### config.mk
export PLATFORM = asap7
export DESIGN_NAME = stack_reader
export DESIGN_NICKNAME = d
export VERILOG_FILES = /design/src/rtl/stack_reader.sv
export SDC_FILE = /design/constraint.sdc
export NUM_CORES = 1
export LEC_CHECK = 0
export ABC_CLOCK_PERIOD_IN_PS = 440
export BUFFER_PORTS_ARGS = -buffer_cell BUFx2_ASAP7_75t_R
export CORE_MARGIN = 1
export CORE_UTILIZATION = 30
export CORNER = BC
export CTS_CLUSTER_DIAMETER = 15
export CTS_CLUSTER_SIZE = 24
export DETAILED_ROUTE_END_ITERATION = 10
export PLACE_DENSITY = 0.47
export SYNTH_ARGS = -nofsm -noshare
export SYNTH_HDL_FRONTEND = slang
export SYNTH_SLANG_ARGS = --single-unit
### constraint.sdc
# times in ps, capacitances in fF
create_clock -name i_clk -period 440 [get_ports i_clk]
set_input_delay 44 -clock i_clk [delete_from_list [all_inputs] [get_ports i_clk]]
set_output_delay 44 -clock i_clk [all_outputs]
set_load 5 [all_outputs]
### src/rtl/stack_reader.sv
// stack_reader: drains an external stack into a first-word-fall-through
// output FIFO. A drain waits until the FIFO has room for the whole stack,
// streams it out, tags the last word, then clears the stack.
//
//  state     | meaning
//  ----------+--------------------------------------------------------------
//  S_IDLE    | waiting for a start pulse
//  S_WAIT    | drain accepted; waiting for FIFO room (or empty-stack bypass)
//  S_REQ     | one-cycle stream trigger to the stack; latch entry count
//  S_CAPTURE | push one stack word per cycle into the FIFO, N cycles
//  S_CLEAR   | one-cycle completion; clears the stack if anything was read
module stack_reader #(
    parameter int DATA_WIDTH = 4,
    parameter int DEPTH      = 24,
    localparam int CW        = (DEPTH > 1) ? $clog2(DEPTH) : 1
) (
    input  logic                  i_clk,
    input  logic                  i_rst_n,
    input  logic                  i_start,
    output logic                  o_busy,
    output logic                  o_drain_done,
    output logic                  o_err,
    input  logic                  i_stk_empty,
    input  logic [CW-1:0]         i_stk_active_entries,
    input  logic [DATA_WIDTH-1:0] i_stk_dout,
    input  logic                  i_stk_done,
    output logic                  o_stk_stream_out,
    output logic                  o_stk_clear,
    output logic [DATA_WIDTH-1:0] o_m_data,
    output logic                  o_m_last,
    output logic                  o_m_valid,
    input  logic                  i_m_ready
);

    typedef enum logic [2:0] {
        S_IDLE    = 3'd0,
        S_WAIT    = 3'd1,
        S_REQ     = 3'd2,
        S_CAPTURE = 3'd3,
        S_CLEAR   = 3'd4
    } state_t;

    localparam logic [CW:0]   FULL_CNT  = (CW + 1)'(DEPTH);
    localparam logic [CW-1:0] PTR_LAST  = CW'(DEPTH - 1);
    localparam logic [CW+1:0] ROOM_MAX  = (CW + 2)'(DEPTH);

    state_t                r_state;
    state_t                w_state_nxt;
    logic [CW-1:0]         r_cap_rem;
    logic                  r_nonempty;
    logic                  r_err;

    logic [DATA_WIDTH:0]   r_mem [DEPTH];
    logic [CW-1:0]         r_wr_ptr;
    logic [CW-1:0]         r_rd_ptr;
    logic [CW:0]           r_count;

    logic                  w_cap_last;
    logic                  w_push;
    logic                  w_pop;
    logic                  w_full;
    logic                  w_push_ok;
    logic                  w_overflow;
    logic                  w_done_bad;
    logic [CW+1:0]         w_need_total;
    logic                  w_fits;
    logic [DATA_WIDTH:0]   w_head;

    // Remaining-capture down-counter reaches zero on the Nth capture cycle.
    assign w_cap_last   = (r_cap_rem == '0);
    assign w_push       = (r_state == S_CAPTURE);
    assign w_pop        = o_m_valid & i_m_ready;
    assign w_full       = (r_count == FULL_CNT);
    // A push into a full FIFO still lands if the head is leaving the same cycle.
    assign w_push_ok    = w_push & (~w_full | w_pop);
    assign w_overflow   = w_push & w_full & ~w_pop;
    assign w_done_bad   = w_push & (w_cap_last ? ~i_stk_done : i_stk_done);

    // Room check counts the whole stack (active entries + 1) against FIFO space.
    assign w_need_total = {1'b0, r_count} + {2'b00, i_stk_active_entries} + (CW + 2)'(1);
    assign w_fits       = (w_need_total <= ROOM_MAX);

    assign w_head       = r_mem[r_rd_ptr];
    assign o_m_valid    = (r_count != '0);
    assign o_m_data     = o_m_valid ? w_head[DATA_WIDTH-1:0] : '0;
    assign o_m_last     = o_m_valid & w_head[DATA_WIDTH];
    assign o_err        = r_err;

    // State register.
    always_ff @(posedge i_clk or negedge i_rst_n) begin
        if (!i_rst_n) begin
            r_state <= S_IDLE;
        end else begin
            r_state <= w_state_nxt;
        end
    end

    // Next-state and state-decoded outputs.
    always_comb begin
        w_state_nxt      = r_state;
        o_busy           = 1'b1;
        o_stk_stream_out = 1'b0;
        o_drain_done     = 1'b0;
        o_stk_clear      = 1'b0;
        case (r_state)
            S_IDLE: begin
                o_busy = 1'b0;
                if (i_start) begin
                    w_state_nxt = S_WAIT;
                end
            end
            S_WAIT: begin
                if (i_stk_empty) begin
                    w_state_nxt = S_CLEAR;
                end else if (w_fits) begin
                    w_state_nxt = S_REQ;
                end
            end
            S_REQ: begin
                o_stk_stream_out = 1'b1;
                w_state_nxt      = S_CAPTURE;
            end
            S_CAPTURE: begin
                if (w_cap_last) begin
                    w_state_nxt = S_CLEAR;
                end
            end
            S_CLEAR: begin
                o_drain_done = 1'b1;
                o_stk_clear  = r_nonempty;
                w_state_nxt  = S_IDLE;
            end
            default: begin
                w_state_nxt = S_IDLE;
            end
        endcase
    end

    // Capture length latch and countdown; remembers whether this drain read anything.
    always_ff @(posedge i_clk or negedge i_rst_n) begin
        if (!i_rst_n) begin
            r_cap_rem  <= '0;
            r_nonempty <= 1'b0;
        end else begin
            if (r_state == S_WAIT) begin
                r_nonempty <= ~i_stk_empty;
            end
            if (r_state == S_REQ) begin
                r_cap_rem <= i_stk_active_entries;
            end else if (w_push && !w_cap_last) begin
                r_cap_rem <= r_cap_rem - CW'(1);
            end
        end
    end

    // Sticky protocol error: misplaced stk_done or a dropped push.
    always_ff @(posedge i_clk or negedge i_rst_n) begin
        if (!i_rst_n) begin
            r_err <= 1'b0;
        end else if (w_done_bad || w_overflow) begin
            r_err <= 1'b1;
        end
    end

    // FIFO storage; contents need no reset because outputs are gated by count.
    always_ff @(posedge i_clk) begin
        if (w_push_ok) begin
            r_mem[r_wr_ptr] <= {w_cap_last, i_stk_dout};
        end
    end

    // FIFO pointers (wrap at DEPTH-1) and occupancy count.
    always_ff @(posedge i_clk or negedge i_rst_n) begin
        if (!i_rst_n) begin
            r_wr_ptr <= '0;
            r_rd_ptr <= '0;
            r_count  <= '0;
        end else begin
            if (w_push_ok) begin
                r_wr_ptr <= (r_wr_ptr == PTR_LAST) ? '0 : r_wr_ptr + CW'(1);
            end
            if (w_pop) begin
                r_rd_ptr <= (r_rd_ptr == PTR_LAST) ? '0 : r_rd_ptr + CW'(1);
            end
            case ({w_push_ok, w_pop})
                2'b10:   r_count <= r_count + (CW + 1)'(1);
                2'b01:   r_count <= r_count - (CW + 1)'(1);
                default: r_count <= r_count;
            endcase
        end
    end

endmodule
### asap7_excerpts/config.mk
# Some lines of asap7/config.mk
# A value set with ?= is a default, which the design's own settings replace.
export DONT_USE_CELLS          = *x1p*_ASAP7* *xp*_ASAP7*
export DONT_USE_CELLS          += SDF* ICG*
export IO_PLACER_H             ?= M4
export IO_PLACER_V             ?= M5
export MIN_ROUTING_LAYER       ?= M2
export MIN_CLK_ROUTING_LAYER   ?= M4
export MAX_ROUTING_LAYER       ?= M7
### asap7_excerpts/tech.lef
# Some lines of asap7/lef/asap7_tech_1x_201209.lef
LAYER M2
  TYPE ROUTING ;
  DIRECTION HORIZONTAL ;
  WIDTH 0.018 ;
  PITCH 0.045 0.036 ;
END M2
LAYER M3
  TYPE ROUTING ;
  DIRECTION VERTICAL ;
  PITCH 0.036 ;
  WIDTH 0.018 ;
END M3
LAYER M4
  TYPE ROUTING ;
  DIRECTION HORIZONTAL ;
  PITCH 0.048 ;
  WIDTH 0.024 ;
END M4
LAYER M5
  TYPE ROUTING ;
  DIRECTION VERTICAL ;
  PITCH 0.048 ;
  WIDTH 0.024 ;
END M5
LAYER M6
  TYPE ROUTING ;
  DIRECTION HORIZONTAL ;
  PITCH 0.064 ;
  WIDTH 0.032 ;
END M6
LAYER M7
  TYPE ROUTING ;
  DIRECTION VERTICAL ;
  PITCH 0.064 ;
  WIDTH 0.032 ;
  TYPE ROUTING ;
  DIRECTION VERTICAL ;
END M7
# Some lines of asap7/lef/asap7sc7p5t_28_R_1x_220121a.lef
SITE asap7sc7p5t
  CLASS CORE ;
  SIZE 0.054 BY 0.270 ;
END asap7sc7p5t
### asap7_excerpts/setRC.tcl
# Some lines of asap7/setRC.tcl
# Resistance in kohm and capacitance in fF, per um of wire. Final timing uses extracted values instead.
set_layer_rc -layer M2 -resistance 4.62311E-02 -capacitance 1.84542E-01
set_layer_rc -layer M3 -resistance 3.63251E-02 -capacitance 1.53955E-01
set_layer_rc -layer M4 -resistance 2.03083E-02 -capacitance 1.89434E-01
set_layer_rc -layer M5 -resistance 1.93005E-02 -capacitance 1.71593E-01
set_layer_rc -layer M6 -resistance 1.18619E-02 -capacitance 1.76146E-01
set_layer_rc -layer M7 -resistance 1.25311E-02 -capacitance 1.47030E-01
set_wire_rc -signal -resistance 3.23151E-02 -capacitance 1.73323E-01
set_wire_rc -clock -resistance 5.13971E-02 -capacitance 1.44549E-01
### asap7_excerpts/cells.lib
/* Excerpt of the cell library that the flow read, with its values unchanged. Cells: for some kinds
   of gate, the type with the most instances after synthesis of the first run. It also covers part
   of the worst setup path after synthesis of the first run. Delay tables are given for some arcs of
   that path, cut to the rows and columns near its slews and loads. Of an arc's conditions, only
   those that set its delay on the path are kept. All files have the units and conditions of the
   first. Everything else is left out. */
/* asap7/lib/NLDM/asap7sc7p5t_AO_RVT_FF_nldm_211120.lib.gz */
library (asap7sc7p5t_AO_RVT_FF_nldm_211120) {
  delay_model : table_lookup;
  capacitive_load_unit (1,ff);
  leakage_power_unit : "1pW";
  time_unit : "1ps";
  voltage_unit : "1V";
  nom_temperature : 0;
  nom_voltage : 0.77;
  operating_conditions (PVT_0P77V_0C) {
    process : 1;
    temperature : 0;
    voltage : 0.77;
  }
  lu_table_template (delay_template_7x7_x1) {
    variable_1 : input_net_transition;
    variable_2 : total_output_net_capacitance;
  }
  cell (AO21x1_ASAP7_75t_R) {
    area : 0.08748;
    leakage_power () {
      value : 82.0151;
    }
    pin (Y) {
      direction : output;
      function : "(A1 * A2) + (B)";
    }
    pin (A1) {
      direction : input;
      capacitance : 0.620008;
      rise_capacitance : 0.620008;
      fall_capacitance : 0.611597;
    }
    pin (A2) {
      direction : input;
      capacitance : 0.634173;
      rise_capacitance : 0.634173;
      fall_capacitance : 0.634001;
    }
    pin (B) {
      direction : input;
      capacitance : 0.634463;
      rise_capacitance : 0.626818;
      fall_capacitance : 0.634463;
    }
  }
  cell (AO21x2_ASAP7_75t_R) {
    area : 0.10206;
    pin (Y) {
      direction : output;
      function : "(A1 * A2) + (B)";
      timing () {
        related_pin : "A2";
        timing_sense : positive_unate;
        timing_type : combinational;
        cell_rise (delay_template_7x7_x1) {
          index_1 ("10, 20, 40");
          index_2 ("2.88, 5.76");
          values ( \
            "19.0694, 23.4483", \
            "21.6981, 26.057", \
            "25.502, 29.9545" \
          );
        }
      }
    }
    pin (A1) {
      direction : input;
      capacitance : 0.619635;
      rise_capacitance : 0.619635;
      fall_capacitance : 0.612907;
    }
    pin (A2) {
      direction : input;
      capacitance : 0.635558;
      rise_capacitance : 0.635482;
      fall_capacitance : 0.635558;
    }
    pin (B) {
      direction : input;
      capacitance : 0.635811;
      rise_capacitance : 0.628616;
      fall_capacitance : 0.635811;
    }
  }
}
/* asap7/lib/NLDM/asap7sc7p5t_OA_RVT_FF_nldm_211120.lib.gz */
library (asap7sc7p5t_OA_RVT_FF_nldm_211120) {
  cell (OA21x2_ASAP7_75t_R) {
    area : 0.10206;
    leakage_power () {
      value : 118.393;
    }
    pin (Y) {
      direction : output;
      function : "(A1 * B) + (A2 * B)";
    }
    pin (A1) {
      direction : input;
      capacitance : 0.618357;
      rise_capacitance : 0.61012;
      fall_capacitance : 0.618357;
    }
    pin (A2) {
      direction : input;
      capacitance : 0.64849;
      rise_capacitance : 0.64849;
      fall_capacitance : 0.648421;
    }
    pin (B) {
      direction : input;
      capacitance : 0.636321;
      rise_capacitance : 0.636321;
      fall_capacitance : 0.629252;
    }
  }
}
/* asap7/lib/NLDM/asap7sc7p5t_SIMPLE_RVT_FF_nldm_211120.lib.gz */
library (asap7sc7p5t_SIMPLE_RVT_FF_nldm_250407) {
  lu_table_template (delay_template_7x7) {
    variable_1 : input_net_transition;
    variable_2 : total_output_net_capacitance;
  }
  cell (AND3x1_ASAP7_75t_R) {
    area : 0.08748;
    pin (Y) {
      direction : output;
      function : "(A * B * C)";
      timing () {
        related_pin : "C";
        timing_sense : positive_unate;
        timing_type : combinational;
        cell_rise (delay_template_7x7) {
          index_1 ("40, 80");
          index_2 ("0.72, 1.44");
          values ( \
            "20.7297, 23.4116", \
            "23.4045, 26.1564" \
          );
        }
      }
    }
    pin (A) {
      direction : input;
      capacitance : 0.653322;
      rise_capacitance : 0.652422;
      fall_capacitance : 0.653322;
    }
    pin (B) {
      direction : input;
      capacitance : 0.612447;
      rise_capacitance : 0.612447;
      fall_capacitance : 0.601276;
    }
    pin (C) {
      direction : input;
      capacitance : 0.645417;
      rise_capacitance : 0.645417;
      fall_capacitance : 0.633478;
    }
  }
  cell (FAx1_ASAP7_75t_R) {
    area : 0.20412;
    pin (CON) {
      direction : output;
      function : "(!A * !B) + (!A * !CI) + (!B * !CI)";
      timing () {
        related_pin : "CI";
        timing_sense : negative_unate;
        timing_type : combinational;
        when : "(!A * B)";
        cell_rise (delay_template_7x7) {
          index_1 ("10, 20, 40, 80");
          index_2 ("1.44, 2.88, 5.76");
          values ( \
            "18.8075, 26.4331, 41.4159", \
            "21.8717, 29.5052, 44.5427", \
            "27.7676, 35.8551, 50.8996", \
            "36.0523, 46.5197, 63.7903" \
          );
        }
      }
    }
    pin (SN) {
      direction : output;
      function : "(A * B * !CI) + (A * !B * CI) + (!A * B * CI) + (!A * !B * !CI)";
    }
    pin (A) {
      direction : input;
      capacitance : 2.04328;
      rise_capacitance : 2.04328;
      fall_capacitance : 2.0414;
    }
    pin (B) {
      direction : input;
      capacitance : 2.24198;
      rise_capacitance : 2.23871;
      fall_capacitance : 2.24198;
    }
    pin (CI) {
      direction : input;
      capacitance : 1.65129;
      rise_capacitance : 1.64904;
      fall_capacitance : 1.65129;
    }
  }
  cell (NAND2x1_ASAP7_75t_R) {
    area : 0.08748;
    cell_leakage_power : 73.0228;
    leakage_power () {
      value : 73.0228;
    }
    pin (Y) {
      direction : output;
      function : "(!A) + (!B)";
    }
    pin (A) {
      direction : input;
      capacitance : 1.07898;
      rise_capacitance : 1.07898;
      fall_capacitance : 1.04531;
    }
    pin (B) {
      direction : input;
      capacitance : 1.08055;
      rise_capacitance : 1.07894;
      fall_capacitance : 1.08055;
    }
  }
  cell (NOR2x1_ASAP7_75t_R) {
    area : 0.08748;
    pin (Y) {
      direction : output;
      function : "(!A * !B)";
      timing () {
        related_pin : "B";
        timing_sense : negative_unate;
        timing_type : combinational;
        cell_fall (delay_template_7x7) {
          index_1 ("5, 10, 20");
          index_2 ("2.88, 5.76");
          values ( \
            "11.061, 17.8188", \
            "12.5792, 19.3799", \
            "15.6103, 22.5113" \
          );
        }
      }
    }
    pin (A) {
      direction : input;
      capacitance : 1.08944;
      rise_capacitance : 1.05275;
      fall_capacitance : 1.08944;
    }
    pin (B) {
      direction : input;
      capacitance : 1.10419;
      rise_capacitance : 1.10419;
      fall_capacitance : 1.10223;
    }
  }
  cell (XNOR2x1_ASAP7_75t_R) {
    area : 0.17496;
    pin (Y) {
      direction : output;
      function : "(A * B) + (!A * !B)";
      timing () {
        related_pin : "B";
        timing_sense : positive_unate;
        timing_type : combinational;
        when : "A";
        cell_rise (delay_template_7x7) {
          index_1 ("5, 10, 20, 40");
          index_2 ("0.72, 1.44");
          values ( \
            "14.3222, 15.7682", \
            "15.2475, 16.6891", \
            "16.9695, 18.4264", \
            "19.5197, 21.0044" \
          );
        }
      }
    }
    pin (A) {
      direction : input;
      capacitance : 1.68122;
      rise_capacitance : 1.63658;
      fall_capacitance : 1.68122;
    }
    pin (B) {
      direction : input;
      capacitance : 1.69924;
      rise_capacitance : 1.68495;
      fall_capacitance : 1.69924;
    }
  }
}
/* asap7/lib/NLDM/asap7sc7p5t_SEQ_RVT_FF_nldm_220123.lib */
library (asap7sc7p5t_SEQ_RVT_FF_nldm_220123) {
  lu_table_template (delay_template_7x7) {
    variable_1 : input_net_transition;
    variable_2 : total_output_net_capacitance;
  }
  cell (DFFASRHQNx1_ASAP7_75t_R) {
    area : 0.37908;
    pin (QN) {
      direction : output;
      function : "IQN";
      timing () {
        related_pin : "CLK";
        timing_sense : non_unate;
        timing_type : rising_edge;
        cell_rise (delay_template_7x7) {
          index_1 ("5, 10");
          index_2 ("2.88, 5.76, 11.52");
          values ( \
            "46.3054, 55.9834, 72.4464", \
            "47.8334, 57.5094, 74.0094" \
          );
        }
      }
    }
    pin (CLK) {
      direction : input;
      capacitance : 0.503152;
      rise_capacitance : 0.503152;
      fall_capacitance : 0.502958;
    }
    pin (D) {
      direction : input;
      capacitance : 0.623429;
      rise_capacitance : 0.623429;
      fall_capacitance : 0.620511;
    }
    pin (RESETN) {
      direction : input;
      capacitance : 0.802909;
      rise_capacitance : 0.802909;
      fall_capacitance : 0.800303;
    }
    pin (SETN) {
      direction : input;
      capacitance : 1.16446;
      rise_capacitance : 1.16211;
      fall_capacitance : 1.16446;
    }
    ff (IQN,IQNN) {
      clear : "!SETN";
      clocked_on : "CLK";
      next_state : "!D";
      preset : "!RESETN";
    }
  }
  cell (DFFHQNx1_ASAP7_75t_R) {
    area : 0.2916;
    leakage_power () {
      value : 150.698;
    }
    pin (QN) {
      direction : output;
      function : "IQN";
    }
    pin (CLK) {
      direction : input;
      capacitance : 0.52201;
      rise_capacitance : 0.517449;
      fall_capacitance : 0.52201;
    }
    pin (D) {
      direction : input;
      capacitance : 0.62135;
      rise_capacitance : 0.62135;
      fall_capacitance : 0.619256;
    }
    ff (IQN,IQNN) {
      clocked_on : "CLK";
      next_state : "!D";
    }
  }
}
# Word level (Yosys, flattened, before mapping)
# Memory sizes are Yosys's and may differ from the RTL's.
# Index checks and enable logic that the tools add are counted.
[word_totals] reg_bits=26 ram_bits=120 word_cells=66 memories=1
[memory_table] name="r_mem" depth=24 word_bits=5 rd=1 rd_clocked_by_memory_dff=0 wr=1 line_no="53" rtl="logic [DATA_WIDTH:0] r_mem [DEPTH];"
[classes] add_sub_neg=7 magnitude_cmp=1 n_eq_ne=12 n_mux=18 bitwise=11 reduce_logical=9
[ops] cell="two-way mux 5 bit" n=4
[ops] cell="two-way mux 3 bit" n=4
[ops] cell="case mux 3 bit (4 select lines)" n=1
[ops] cell="case mux 6 bit (2 select lines)" n=1
[ops] cell="adder 5 x 1 -> 5 bit, second input constant" n=2
[ops] cell="== test 5 bit, second input constant" n=2
[ops] cell="adder 6 x 5 -> 7 bit" n=1
[ops] cell="adder 7 x 1 -> 7 bit, second input constant" n=1
[ops] cell="<= comparator 7 x 5 -> 1 bit, second input constant" n=1
[ops] cell="two-way mux 1 bit" n=7
[ops] cell="adder 6 x 1 -> 6 bit, second input constant" n=1
[ops] cell="AND 1 bit" n=6
[ops] cell="== test 3 x 2 -> 1 bit, second input constant" n=2
[ops] cell="== test 6 x 5 -> 1 bit, second input constant" n=1
[ops] cell="nonzero test 6 bit" n=1
[ops] cell="subtractor 6 x 1 -> 6 bit, second input constant" n=1
[ops] cell="logical NOT 5 bit" n=1
[ops] cell="subtractor 5 x 1 -> 5 bit, second input constant" n=1
[ops] cell="two-way mux 4 bit" n=1
[ops] cell="!= test 2 bit, second input constant" n=2
[ops] cell="NOT 1 bit" n=4
[ops] cell="nonzero test 2 bit" n=2
[ops] cell="== test 3 x 1 -> 1 bit, second input constant" n=1
[ops] cell="== test 3 bit, second input constant" n=1
[ops] cell="9 further kinds" n=9

# Depth between registers and ports, before layout
# Gate-level depths: netlist of the first run.
[depth] word_depth=6 mapped_depth=8

# Worst setup path after synthesis of the first run
# OpenSTA, ideal clock, no wires.
[synth_path] kind="register -> register" startpoint="register r_count[0]" endpoint="register r_count[4]" arrival_ps=219.1 required_ps=424.4 slack_ps=205.3 path_stages_with_launch=8 path_buffers=0 cell_sequence="DFFASRHQNx1 AND4x1 AO21x2 NOR2x1 FAx1 AND3x1 AO32x1 XNOR2x1"
[synth_between] elab_chain_cells=6
[synth_lines] item="from (decl)" line_no="56" rtl="logic [CW:0] r_count;"
[synth_lines] item="from (signal assigned)" line_no="186" rtl="2'b10: r_count <= r_count + (CW + 1)'(1);"
[synth_lines] item="from (signal assigned)" line_no="187" rtl="2'b01: r_count <= r_count - (CW + 1)'(1);"
[synth_lines] item="from (signal assigned)" line_no="188" rtl="default: r_count <= r_count;"
[synth_lines] item="nonzero test 6 bit or == test 6 x 5 -> 1 bit (tied branches)" line_no="84, 73"
[synth_lines] item="AND 1 bit or NOT 1 bit (tied branches)" line_no="72, 75"
[synth_lines] item="bitwise OR 1 bit" line_no="75" rtl="assign w_push_ok = w_push & (~w_full | w_pop);"
[synth_lines] item="AND 1 bit" line_no="75"
[synth_lines] item="== test 2 x 1 -> 1 bit or == test 2 bit (tied branches)" line_no="185" rtl="case ({w_push_ok, w_pop})"
[synth_lines] item="case mux 6 bit (2 select lines) or nonzero test 2 bit (tied branches)"
# Parallel ways exist; a longest one is shown, timed or not.
# A chain may end at the register's enable or synchronous reset.

# Final worst setup path of the first run
[layout_path] startpoint="register r_rd_ptr[1]" endpoint="output port o_m_data[3]"
[layout_between] elab_chain_cells=2
[layout_lines] item="from (decl)" line_no="55" rtl="logic [CW-1:0] r_rd_ptr;"
[layout_lines] item="from (signal assigned)" line_no="183" rtl="r_rd_ptr <= (r_rd_ptr == PTR_LAST) ? '0 : r_rd_ptr + CW'(1);"
[layout_lines] item="memory read (24 x 5 bit)"
[layout_lines] item="two-way mux 4 bit" line_no="85" rtl="assign o_m_data = o_m_valid ? w_head[DATA_WIDTH-1:0] : '0;"
[layout_lines] item="to (decl)" line_no="29" rtl="output logic [DATA_WIDTH-1:0] o_m_data,"
# Every way passes these cells.

# Cells and area after synthesis of the first run, for the excerpt's cell types
[synth_cell_usage] lib_cell="NAND2x1" n=124 area_um2=10.848
[synth_cell_usage] lib_cell="DFFHQNx1" n=120 area_um2=34.992
[synth_cell_usage] lib_cell="OA21x2" n=89 area_um2=9.083
[synth_cell_usage] lib_cell="AO21x1" n=78 area_um2=6.823
[synth_cell_usage] lib_cell="NOR2x1" n=50 area_um2=4.374
[synth_cell_usage] lib_cell="DFFASRHQNx1" n=26 area_um2=9.856
[synth_cell_usage] lib_cell="AND3x1" n=13 area_um2=1.137
[synth_cell_usage] lib_cell="FAx1" n=1 area_um2=0.204
[synth_cell_usage] lib_cell="XNOR2x1" n=1 area_um2=0.175
[synth_cell_usage] lib_cell="AO21x2" n=1 area_um2=0.102
[synth_cell_usage] lib_cell="other types (29)" n=312 area_um2=29.729
[synth_cell_usage] lib_cell="all cells" n=815 area_um2=107.323

# Worst setup path after synthesis of the first run, arc by arc
# OpenSTA, ideal clock, no wires.
[synth_launch] kind="register -> register" launch_clk_at_ps=0.0
[synth_path_arcs] lib_cell="DFFASRHQNx1" pins="CLK -> QN" edge_in_out="rise -> rise" input_transition_ps=0.0 load_fF=4.12 cell_delay_ps=48.9 out_arrival_ps=48.9
[synth_path_arcs] lib_cell="AND4x1" pins="A -> Y" edge_in_out="rise -> rise" input_transition_ps=34.5 load_fF=3.21 cell_delay_ps=34.3 out_arrival_ps=83.3
[synth_path_arcs] lib_cell="AO21x2" pins="A2 -> Y" edge_in_out="rise -> rise" input_transition_ps=25.3 load_fF=4.96 cell_delay_ps=25.9 out_arrival_ps=109.1
[synth_path_arcs] lib_cell="NOR2x1" pins="B -> Y" edge_in_out="rise -> fall" input_transition_ps=18.9 load_fF=4.52 cell_delay_ps=19.2 out_arrival_ps=128.4
[synth_path_arcs] lib_cell="FAx1" pins="CI -> CON" edge_in_out="fall -> rise" input_transition_ps=28.1 load_fF=3.00 cell_delay_ps=32.7 out_arrival_ps=161.0
[synth_path_arcs] lib_cell="AND3x1" pins="C -> Y" edge_in_out="rise -> rise" input_transition_ps=51.2 load_fF=0.49 cell_delay_ps=20.6 out_arrival_ps=181.6
[synth_path_arcs] lib_cell="AO32x1" pins="B1 -> Y" edge_in_out="rise -> rise" input_transition_ps=8.4 load_fF=1.68 cell_delay_ps=21.4 out_arrival_ps=203.1
[synth_path_arcs] lib_cell="XNOR2x1" pins="B -> Y" edge_in_out="rise -> rise" input_transition_ps=15.8 load_fF=0.62 cell_delay_ps=16.1 out_arrival_ps=219.1
[synth_path_end] arrival_ps=219.1 required_ps=424.4 slack_ps=205.3

==> results.md, run 1 <==
- Outcome: finished clean
- Die Area: 437.4 um2
- Leakage power: 0.06772 uW
- First-pass GRT wire length: 3.666 mm
- Synthesized area per cell: 0.1317 um2
- Leading cell type in the layout, fill and taps excluded: NAND2x1
- XOR/XNOR Fraction of Synth Area: 1.508%
- Commonest cells after routing, fill and taps aside: 124 x NAND2x1, 120 x DFFHQNx1, 89 x OA21x2
- Adder-cell share of the synthesized area: 0.1902%
- Top Ports: 26
- 1st-iter DRT viols: 157
- CTS tree: built
- Area growth from synthesis to layout: 7.703%
- Reg clk slew, reported paths: 13 ps
- Longest Clk Path Bufs: 2
- WP buf/inv: 2
- # DRC: 0
- Pwr dens: 26320 nW/um2
- Actual slew at the worst max-slew pin: 204.9 ps
- Vias per inst: 7.290
- Final Skew: 3.712 ps
- RSZ-0062 raised after global routing: false
- Root buffer cell: BUFx4
- Pre-CTS WS: 119.9 ps
- Initial core utilization: 30.57%
- Count of cell types in the netlist: 39
- Max_slew headroom: 35.96%
- N_diodes: 0
- Setup_tns: 0 ps
- Max-Cap Viols: 0
- Simple-gate area share of the yosys netlist: 26.06%
- YS warnings: 1
- Die X: 20.91 um
- Placed insts: 947
- GRT Total Usage: 6.848%
- Die height: 20.91 um
- Total grt overflow: 0
- Required time of the critical path: 396 ps
- CP endpoint kind: output port
- Max VDD drop: 4625 uV
- Main combinational cell family by area after synthesis: simple AND/OR/NAND/NOR gates
- Final Hold Fails: 0
- Vias: 7173
- Filler Cells Inserted: 1665
- Drt first pass iters: 3
- Post-CTS repair timing setup buffer count: 0
- CP Cell Sequence: INVx1, OA211x2, OR3x1, AO33x2, OA21x2, BUFx2
- Post-DP HPWL: 1.647 mm
- Crit start category: flop
- Proportion of layout cells with a drive suffix above 1: 31.09%
- Fin nets: 849
- Complex-gate fraction of the synthesized area: 23.38%
- Vias in the first global route: 6257
- CTS HTree Levels: 4
- Min-Delay Path Class: in2reg
- Non-Filler Instances: 984
- CP peak stage delay: 82 ps
- CP max FO: 16
- Clk sinks: 146
- GPL Wtd Cong: 0.5541
- Crit share post-route: 87.72%
- Slowest stage cell, crit path: DFFASRHQNx1
- Total routed wirelength: 2.443 mm
- WS Path Type: reg2out
- Cells after Synth: 815
- Std-Cell Rows: 69
- Arr. time, crit path: 342 ps
- Final Slew Violations: 0
- Post-synthesis sequential area ratio: 41.79%
- Final antenna-violating net count: 0
- Setup violators final: 0
- Core area: 351.1 um2
- CTS Buf Count: 17
- Highest Clock Rate: 2591 MHz
- Area of the mapped netlist: 107.3 um2
- Wire per inst: 2.483 um
- CP top delay family: compound AO/OA/AOI/OAI gates
- Min Tclk post-route: 386.0 ps
- Register bit total from synthesis: 146
- Worst Slack Setup Final: 54.03 ps
- Clock Latency Late Sink: 63 ps
- Port bufs: 25
- Largest net degree at the start of global routing: 37
==> layout make-up <==
cell class | instances | area, um2 | share of cell area (%)
Clock inverter | 9 | 0.7873 | 0.6811
Inverter | 57 | 2.537 | 2.195
Timing Repair Buffer | 34 | 2.595 | 2.245
Tie cell | 26 | 1.137 | 0.9839
Tap cell | 138 | 4.024 | 3.481
Clock buffer | 23 | 4.782 | 4.137
Multi-Input combinational cell | 551 | 54.88 | 47.48
Sequential cell | 146 | 44.85 | 38.80
==> cell families (layout without fill, tap and decap cells) <==
group / after synthesis / in the layout
and+or+nand+nor: 300 / 300
DFF: 146 / 146
adders and majority gates: 1 / 1
buffers and inverters: 117 / 123
xor gates and xnor gates: 10 / 10
AOI/OAI and AO/OA: 240 / 240
other: 1 / 26
==> through the flow <==
step	util, %	power (uW)	instance area, um2	hold WS [ps]
after floorplan	-	2374	108.4	27.10
after global placement	31.23	2526	109.7	34.20
after detailed placement	31.23	2521	109.7	34.33
after CTS	32.92	3053	115.6	1.009
after global routing	32.92	3141	115.6	0.1855
final	32.92	3043	115.6	3.754
==> synth_stat cells (all sizes together) <==
library cell  instances  share of area (%)
AO221                12                1.6
AO22                  1               0.12
AO21                 79                6.5
DFFASRHQN            26                9.2
AO32                  2               0.22
NAND2               124                 10
OAI21                11                1.2
OR3                  21                1.7
AND3                 15                1.2
AND2                 48                3.9
FA                    1               0.19
AND5                  6                1.3
OAI22                 1               0.14
INV                  57                2.4
OR4                   8               0.76
AOI22                 6               0.82
AOI21                 4               0.43
DFFHQN              120                 33
NAND3                 2               0.30
XNOR2                10                1.5
OA21                 89                8.5
AO33                  3               0.41
OA211                31                3.4
TIEHI                 1              0.041
OR2                   5               0.41
OR5                  10                1.1
NOR2                 51                4.2
NOR3                  1               0.15
BUF                  60                4.7
AND4                  9               0.86
OA33                  1               0.14
==> worst paths after layout <==
kind,endpoint,slack [ps],from,depth (start not counted)
worst max-delay path,o_m_data[3],54,r_rd_ptr[1]$_DFFE_PN0P_,6
worst max register to register,r_mem[16][4]$_DFFE_PP_,167,r_state[2]$_DFFE_PN0P_,5
worst min register to register,r_mem[20][0]$_DFFE_PP_,34,r_mem[20][0]$_DFFE_PP_,1
worst min-delay path,r_state[2]$_DFFE_PN0P_,4,i_stk_empty,2
max in group asynchronous,r_wr_ptr[2]$_DFFE_PN0P_,410,i_rst_n,2
min in group asynchronous,r_count[0]$_DFFE_PN0P_,4,i_rst_n,2
==> per-layer routing <==
metal	up-vias	wire length (um)	share of wire [%]	track usage (%)
M7	-	0	0	0
M6	0	0	0	0
M5	0	27	1.1	1.183
M4	24	108	4.4	1.564
M3	228	1165	48	13.36
M2	4137	1141	47	17.22
M1	2784	-	-	-
==> flip-flops by register name, summed over array words and instances, names as in the netlist <==
name and cells:
r_nonempty 1, r_count 6, o_err 1, r_state 3, r_mem 120, r_rd_ptr 5
r_cap_rem 5, r_wr_ptr 5
==> repair_timing <==
item	CTS	global route
gates resized for setup	0	0
hold endpoints to repair	30	0
endpoints found under the setup margin	0	0
hold buffers	5	0
==> where the power goes <==
group	leakage (uW)	internal [uW]	switching [uW]
clock	0.00515	316	220
sequential	0.0205	944	258
combinational	0.0421	714	592
total	0.0677	1970	1070
(Power assumes the default switching activity.)
==> run 2: changes to the inputs <==
Settings changed: ABC_AREA set to 1.
==> run 2 against run 1 <==
Compared with the run above:
- flip-flop and latch count unchanged
- via count grew 3.3%
- synthesized cell count increased by 3.1%
- maximum frequency increased by 3.8%
- global-route usage grew 0.17 points
- combinational power about the same
- core utilization is essentially flat
- first-iteration DRC count up 27%
- critical path depth increased by 3
- final cell count is 4.4% higher
- total power decreased by 7.2%
- count of clock-buffer cells in the layout stayed put
- largest cell class unchanged
==> results.md, run 2 <==
- CP max FO: 17
- Pre-CTS WS: 124.6 ps
- Fin nets: 889
- Outcome: finished clean
- Largest registers: r_mem: 120 flops, r_count: 6 flops
- Initial core utilization: 30.31%
- CP endpoint kind: output port
- CTS tree: built
- Top Ports: 26
- Setup_tns: 0 ps
- Final Skew: 4.408 ps
- Hold_ws: 4.713 ps
- Std-Cell Rows: 71
- Register bit total from synthesis: 146
- RSZ-0062 raised after global routing: false
- Cell taking the most area after synthesis: DFFHQNx1
- YS warnings: 1
- Commonest cells after routing, fill and taps aside: 157 x AO21x1, 120 x DFFHQNx1, 115 x OAI21x1
- Wl on M2: 1.152 mm
- Pwr dens: 23250 nW/um2
- Max VDD drop: 4820 uV
- CP peak stage delay: 80 ps
- Top cells by area, synth: DFFHQNx1 31%, AO21x1 12%, OAI21x1 12%, DFFASRHQNx1 8.8%, NAND2x1 5.7%
- Min Tclk post-route: 371.7 ps
- Min-Delay Path Class: in2async
- Cells on worst reg2reg path: 7
- Multi-input combinational cell area: 58.10 um2
- M4 WL: 134 um
- M3 routed WL: 1.246 mm
- Actual slew at the worst max-slew pin: 238.6 ps
- Flip-flop count of the largest register after layout: 120
- Final Slew Violations: 0
- Most frequent cell after synthesis: AO21x1
- Synthesized area per cell: 0.1330 um2
- Post-CTS sizing: 0
- Highest Clock Rate: 2690 MHz
- FF-to-FF setup slack: 117 ps
- Crit share post-route: 84.48%
- Die Area: 453.5 um2
- Proportion of layout cells with a drive suffix above 1: 19.32%
- Slowest stage cell, crit path: DFFASRHQNx1
- Vias per inst: 7.215
- N_diodes: 0
- Area of the mapped netlist: 111.7 um2
- CTS HTree Levels: 4
- Total routed wirelength: 2.566 mm
- Worst Slack Setup Final: 68.31 ps
- Final Hold Fails: 0
- Register area: 44.85 um2
- WS Path Type: reg2out
- Arr. time, crit path: 328 ps
- Post-synthesis sequential area ratio: 40.15%
- Largest net degree at the start of global routing: 31
- Max-Cap Viols: 0
- Filler Cells Inserted: 1703
- CP Cell Sequence: INVx1, NOR2x1, AO221x1, INVx1, AO21x1, NOR2x1, NOR2x1, AOI21x1, BUFx2
- CP most frequent cell: NOR2x1
- Non-Filler Instances: 1027
- Commonest cells post-synth: 157 x AO21x1, 120 x DFFHQNx1, 115 x OAI21x1
- # DRC: 0
- Crit start category: flop
- Register bank with the most flops: r_mem
- GRT Total Usage: 7.017%
- Top Metal Used: M5
- Clock Latency Late Sink: 64 ps
- Area growth from synthesis to layout: 8.745%
- CTS Buf Count: 17
- Count of cell types in the netlist: 36
- Clk sinks: 146
- GPL Wtd Cong: 0.5761
- Post-DP HPWL: 1.741 mm
- Leading cell type in the layout, fill and taps excluded: AO21x1
- Setup violators final: 0
- 1st-iter DRT viols: 200
- Total grt overflow: 0
- Synth async-reset ratio: 17.81%
- Vias: 7410
- Reg clk slew, reported paths: 13 ps
- Max_slew headroom: 25.44%
- Final antenna-violating net count: 0
- Wire per inst: 2.499 um
- Vias in the first global route: 6775
- Cells after Synth: 840
- Die X: 21.30 um
- Area share of the largest cell type after synthesis: 31.32%
- Leakage power: 0.07003 uW
- Longest Clk Path Bufs: 2
- Core area: 368.5 um2
- Port bufs: 25
- Reg-to-Reg Start: r_state[1]$_DFFE_PN0P_
- Required time of the critical path: 396 ps
- Placed insts: 988
- Die height: 21.30 um
- First-pass GRT wire length: 3.941 mm
- R2r endpoint: r_mem[16][2]$_DFFE_PP_
- Synth Flop Type: DFFHQNx1
- Root buffer cell: BUFx4
- Drt first pass iters: 4
[run 2: cell count changes in the layout (fill, tap and decap cells not counted), moves of 10 or more]
cell and change:
AND2x2 -32, AO21x1 +79, AOI21x1 +14, INVx1 +31, NAND2x1 -51, NAND2x2 +15
NOR2x1 -12, OA211x2 -24, OA21x2 -50, OAI21x1 +104, OR3x1 -21, OR5x1 -10
[run 2: power breakdown]
group / leakage (uW) / switching, uW / internal (uW) / total (uW)
logic: 0.0447 / 755 / 558 / 1310
clock network: 0.00550 / 220 / 343 / 563
registers: 0.0198 / 137 / 811 / 948
total: 0.0700 / 1110 / 1710 / 2820
[run 2: worst max-delay path by stage]
stage                             from                     end  slack, ps  cells past startpoint
6_report       r_rd_ptr[0]$_DFFE_PN0P_                o_m_last         68                      9
3_3_place_gp    r_state[1]$_DFFE_PN0P_  r_mem[19][1]$_DFFE_PP_        129                      8
5_1_grt        r_rd_ptr[0]$_DFFE_PN0P_                o_m_last         54                      9
2_1_floorplan  r_rd_ptr[1]$_DFFE_PN0P_             o_m_data[1]        196                      9
3_5_place_dp    r_state[1]$_DFFE_PN0P_  r_mem[19][1]$_DFFE_PP_        125                      8
4_1_cts        r_rd_ptr[0]$_DFFE_PN0P_                o_m_last         69                      9
[run 2: cell type report]
cell class / count / area share (%)
Clock buffer: 23 / 4.237
Clock inverter: 8 / 0.7441
Inverter: 88 / 3.301
Multi-Input combinational cell: 552 / 47.83
Sequential cell: 146 / 36.92
Tap cell: 142 / 3.409
Tie cell: 26 / 0.9361
Timing Repair Buffer: 42 / 2.628
[run 2: layer usage]
layer / vias up / track usage [%]
M4: 30 / 1.902
M2: 4255 / 17.23
M3: 243 / 13.69
M6: 0 / 0
M7: - / 0
M1: 2882 / -
M5: 0 / 1.385
[run 2: through the flow]
stage               utilization (%)  area (um2)  total power, uW
global route                  32.96       121.5             2924
floorplan                         -       112.8             2140
CTS                           32.94       121.4             2842
global placement              31.16       114.8             2289
finish                        32.96       121.5             2824
detailed placement            31.16       114.8             2283
[run 2: critical path, delay by kind of cell, from the launching register on]
kind / cells / cell delay (ps)
AND/OR/NAND/NOR: 3 / 63
buffers and inverters: 3 / 52
AO/OA/AOI/OAI: 3 / 60
flip-flops: 1 / 80
[run 2: logic make-up after synthesis]
| group | count (synthesis) | synth area share (%) |
|---|---|---|
| AO/OA/AOI/OAI | 366 | 34.73 |
| AND/OR/NAND/NOR | 174 | 15.53 |
| flip-flops | 146 | 40.15 |
| buffers and inverters | 141 | 7.805 |
| XOR/XNOR | 10 | 1.449 |
| adder cells (fa/ha/maj) | 2 | 0.3002 |
| other | 1 | 0.03915 |
[run 2: repair_timing]
item | in CTS | in global routing
setup endpoints to repair | 0 | 0
setup buffers | 0 | 0
endpoints found under the hold margin | 36 | 2
hold buffers | 7 | 1
==> run 3: changes to the inputs <==
Settings changed: ABC_AREA 1 to 0, ABC_CLOCK_PERIOD_IN_PS 440 to 390.
Clock period 440 ps to 390 ps, I/O delays scaled along.
==> run 3 against run 2 <==
Compared with the run above:
- via count down 2.8%
- total power increased by 24%
- clock skew increased by 0.60 ps
- global-route usage is 0.18 points lower
- worst setup slack worse by 38 ps
- flip-flop and latch count unchanged
- critical path depth decreased by 2
- critical endpoint is now o_m_data[2]
- largest cell class unchanged
==> results.md, run 3 (synthesized netlist as in run 1, its figures left out) <==
- Outcome: finished clean
- Clk sinks: 146
- CTS tree: built
- Total routed wirelength: 2.434 mm
- Max_slew headroom: 41.97%
- Fin nets: 858
- GPL Wtd Cong: 0.5397
- Std-Cell Rows: 69
- Reg clk slew, reported paths: 15 ps
- Vias: 7201
- Total grt overflow: 0
- Flip-flop count of the largest register after layout: 120
- Crit start category: flop
- CP max FO: 88
- First-pass GRT wire length: 3.657 mm
- Die Area: 437.4 um2
- Area growth from synthesis to layout: 9.048%
- CTS HTree Levels: 4
- Vias per inst: 7.252
- # DRC: 0
- Largest registers: r_mem: 120 flops, r_count: 6 flops
- Initial core utilization: 30.57%
- CP endpoint kind: output port
- Final Hold Fails: 0
- Setup_tns: 0 ps
- Final Skew: 5.012 ps
- Post-DP HPWL: 1.597 mm
- 1st-iter DRT viols: 163
- Clock Latency Late Sink: 64 ps
- Min-Delay Path Class: in2reg
- Core area: 351.1 um2
- Hold_ws: 5.049 ps
- Max VDD drop: 5820 uV
- Longest Clk Path Bufs: 2
- Die height: 20.91 um
- Post-CTS repair timing setup buffer count: 0
- Root buffer cell: BUFx4
- N_diodes: 0
- Power share of the sequential group: 37.6%
- Final Slew Violations: 0
- Largest net degree at the start of global routing: 89
- Overall power: 3511 uW
- WS Path Type: reg2out
- Top Ports: 26
- RSZ-0062 raised after global routing: false
- Cell internal pwr: 2305 uW
- Leakage power: 0.06905 uW
- Post-CTS sizing: 0
- Min Tclk post-route: 359.3 ps
- Leading cell type in the layout, fill and taps excluded: NAND2x1
- Cells on worst reg2reg path: 5
- Register bank with the most flops: r_mem
- Actual slew at the worst max-slew pin: 185.7 ps
- Drt first pass iters: 3
- Arr. time, crit path: 320 ps
- CTS Buf Count: 17
- Crit share post-route: 92.13%
- GRT Total Usage: 6.841%
- Cells on Worst Hold Path: 3
- Sw Ratio: 34.36%
- Vias in the first global route: 6426
- Filler Cells Inserted: 1660
- Pwr dens: 30000 nW/um2
- Proportion of layout cells with a drive suffix above 1: 31.81%
- Max-Cap Viols: 0
- Die X: 20.91 um
- Switching power total: 1206 uW
- Final antenna-violating net count: 0
- Highest Clock Rate: 2783 MHz
- Commonest cells after routing, fill and taps aside: 124 x NAND2x1, 120 x DFFHQNx1, 89 x OA21x2
- Logic pwr share: 43.1%
- Clock share of power: 19.3%
- Required time of the critical path: 351 ps
- Port bufs: 25
- Wire per inst: 2.451 um
- # hold bufs at CTS: 13
- Setup violators final: 0
==> run 3: changes by cell type in the layout (fill, tap and decap cells not counted), moves of 15 or more <==
cell     before  now
OA211x2       7   31
NAND2x1      73  124
OA21x2       39   89
NAND2x2      15    0
OR3x1         0   21
OAI21x1     115   11
INVx1        85   54
AND2x2       16   48
AO21x1      157   78
==> run 3: area by class of cell <==
cell class | count | area [um2] | share of cell area, %
clock buffer | 25 | 5.730 | 4.896
clock inverter | 7 | 0.6124 | 0.5232
inverter | 57 | 2.537 | 2.168
multi-input combinational | 551 | 54.88 | 46.89
sequential | 146 | 44.85 | 38.32
tap | 138 | 4.024 | 3.438
tie | 26 | 1.137 | 0.9717
timing repair buffer | 43 | 3.266 | 2.791
==> run 3: metrics by stage <==
step / setup slack, ps / instance area [um2] / utilization (%) / instances
3_3_place_gp: 116.6 / 109.7 / 31.26 / 948
5_1_grt: 35.58 / 117.0 / 33.33 / 993
3_5_place_dp: 115.6 / 109.7 / 31.26 / 948
2_1_floorplan: 155.3 / 108.4 / - / 840
4_1_cts: 47.46 / 117.0 / 33.33 / 993
6_report: 30.67 / 117.0 / 33.33 / 993
==> run 3: worst max-delay path, cell delays in order, from the launching register on <==
cell	delay, ps
DFFASRHQNx1	45
BUFx6f	25
AND2x2	44
AO21x1	16
AO221x1	25
AOI21x1	11
OA21x2	17
BUFx2	19
==> run 3: worst paths after layout <==
check                                           end  slack, ps                     from
setup reg to reg              r_mem[9][0]$_DFFE_PP_        119   r_state[2]$_DFFE_PN0P_
setup / recovery                        o_m_data[2]         31  r_rd_ptr[0]$_DFFE_PN0P_
min in group asynchronous    r_count[0]$_DFFE_PN0P_         12                  i_rst_n
hold / removal             r_cap_rem[2]$_DFFE_PN0P_          5  i_stk_active_entries[2]
max in group asynchronous    r_count[2]$_DFFE_PN0P_        329                  i_rst_n
hold reg to reg              r_mem[20][0]$_DFFE_PP_         34   r_mem[20][0]$_DFFE_PP_
==> run 3: layer usage <==
metal	vias up	track usage (%)	routed length, um
M1	2802	-	-
M2	4163	17.23	1158
M3	208	13.28	1152
M4	28	1.600	93
M5	0	1.211	29
M6	0	0	0
M7	-	0	0
==> run 3: power groups by stage <==
stage | Combinational, uW | Sequential, uW | Clock [uW]
floorplan | 1400 | 1280 | 0
CTS | 1520 | 1320 | 685
global placement | 1510 | 1340 | 0
global route | 1580 | 1340 | 704
finish | 1510 | 1320 | 677
detailed placement | 1510 | 1340 | 0
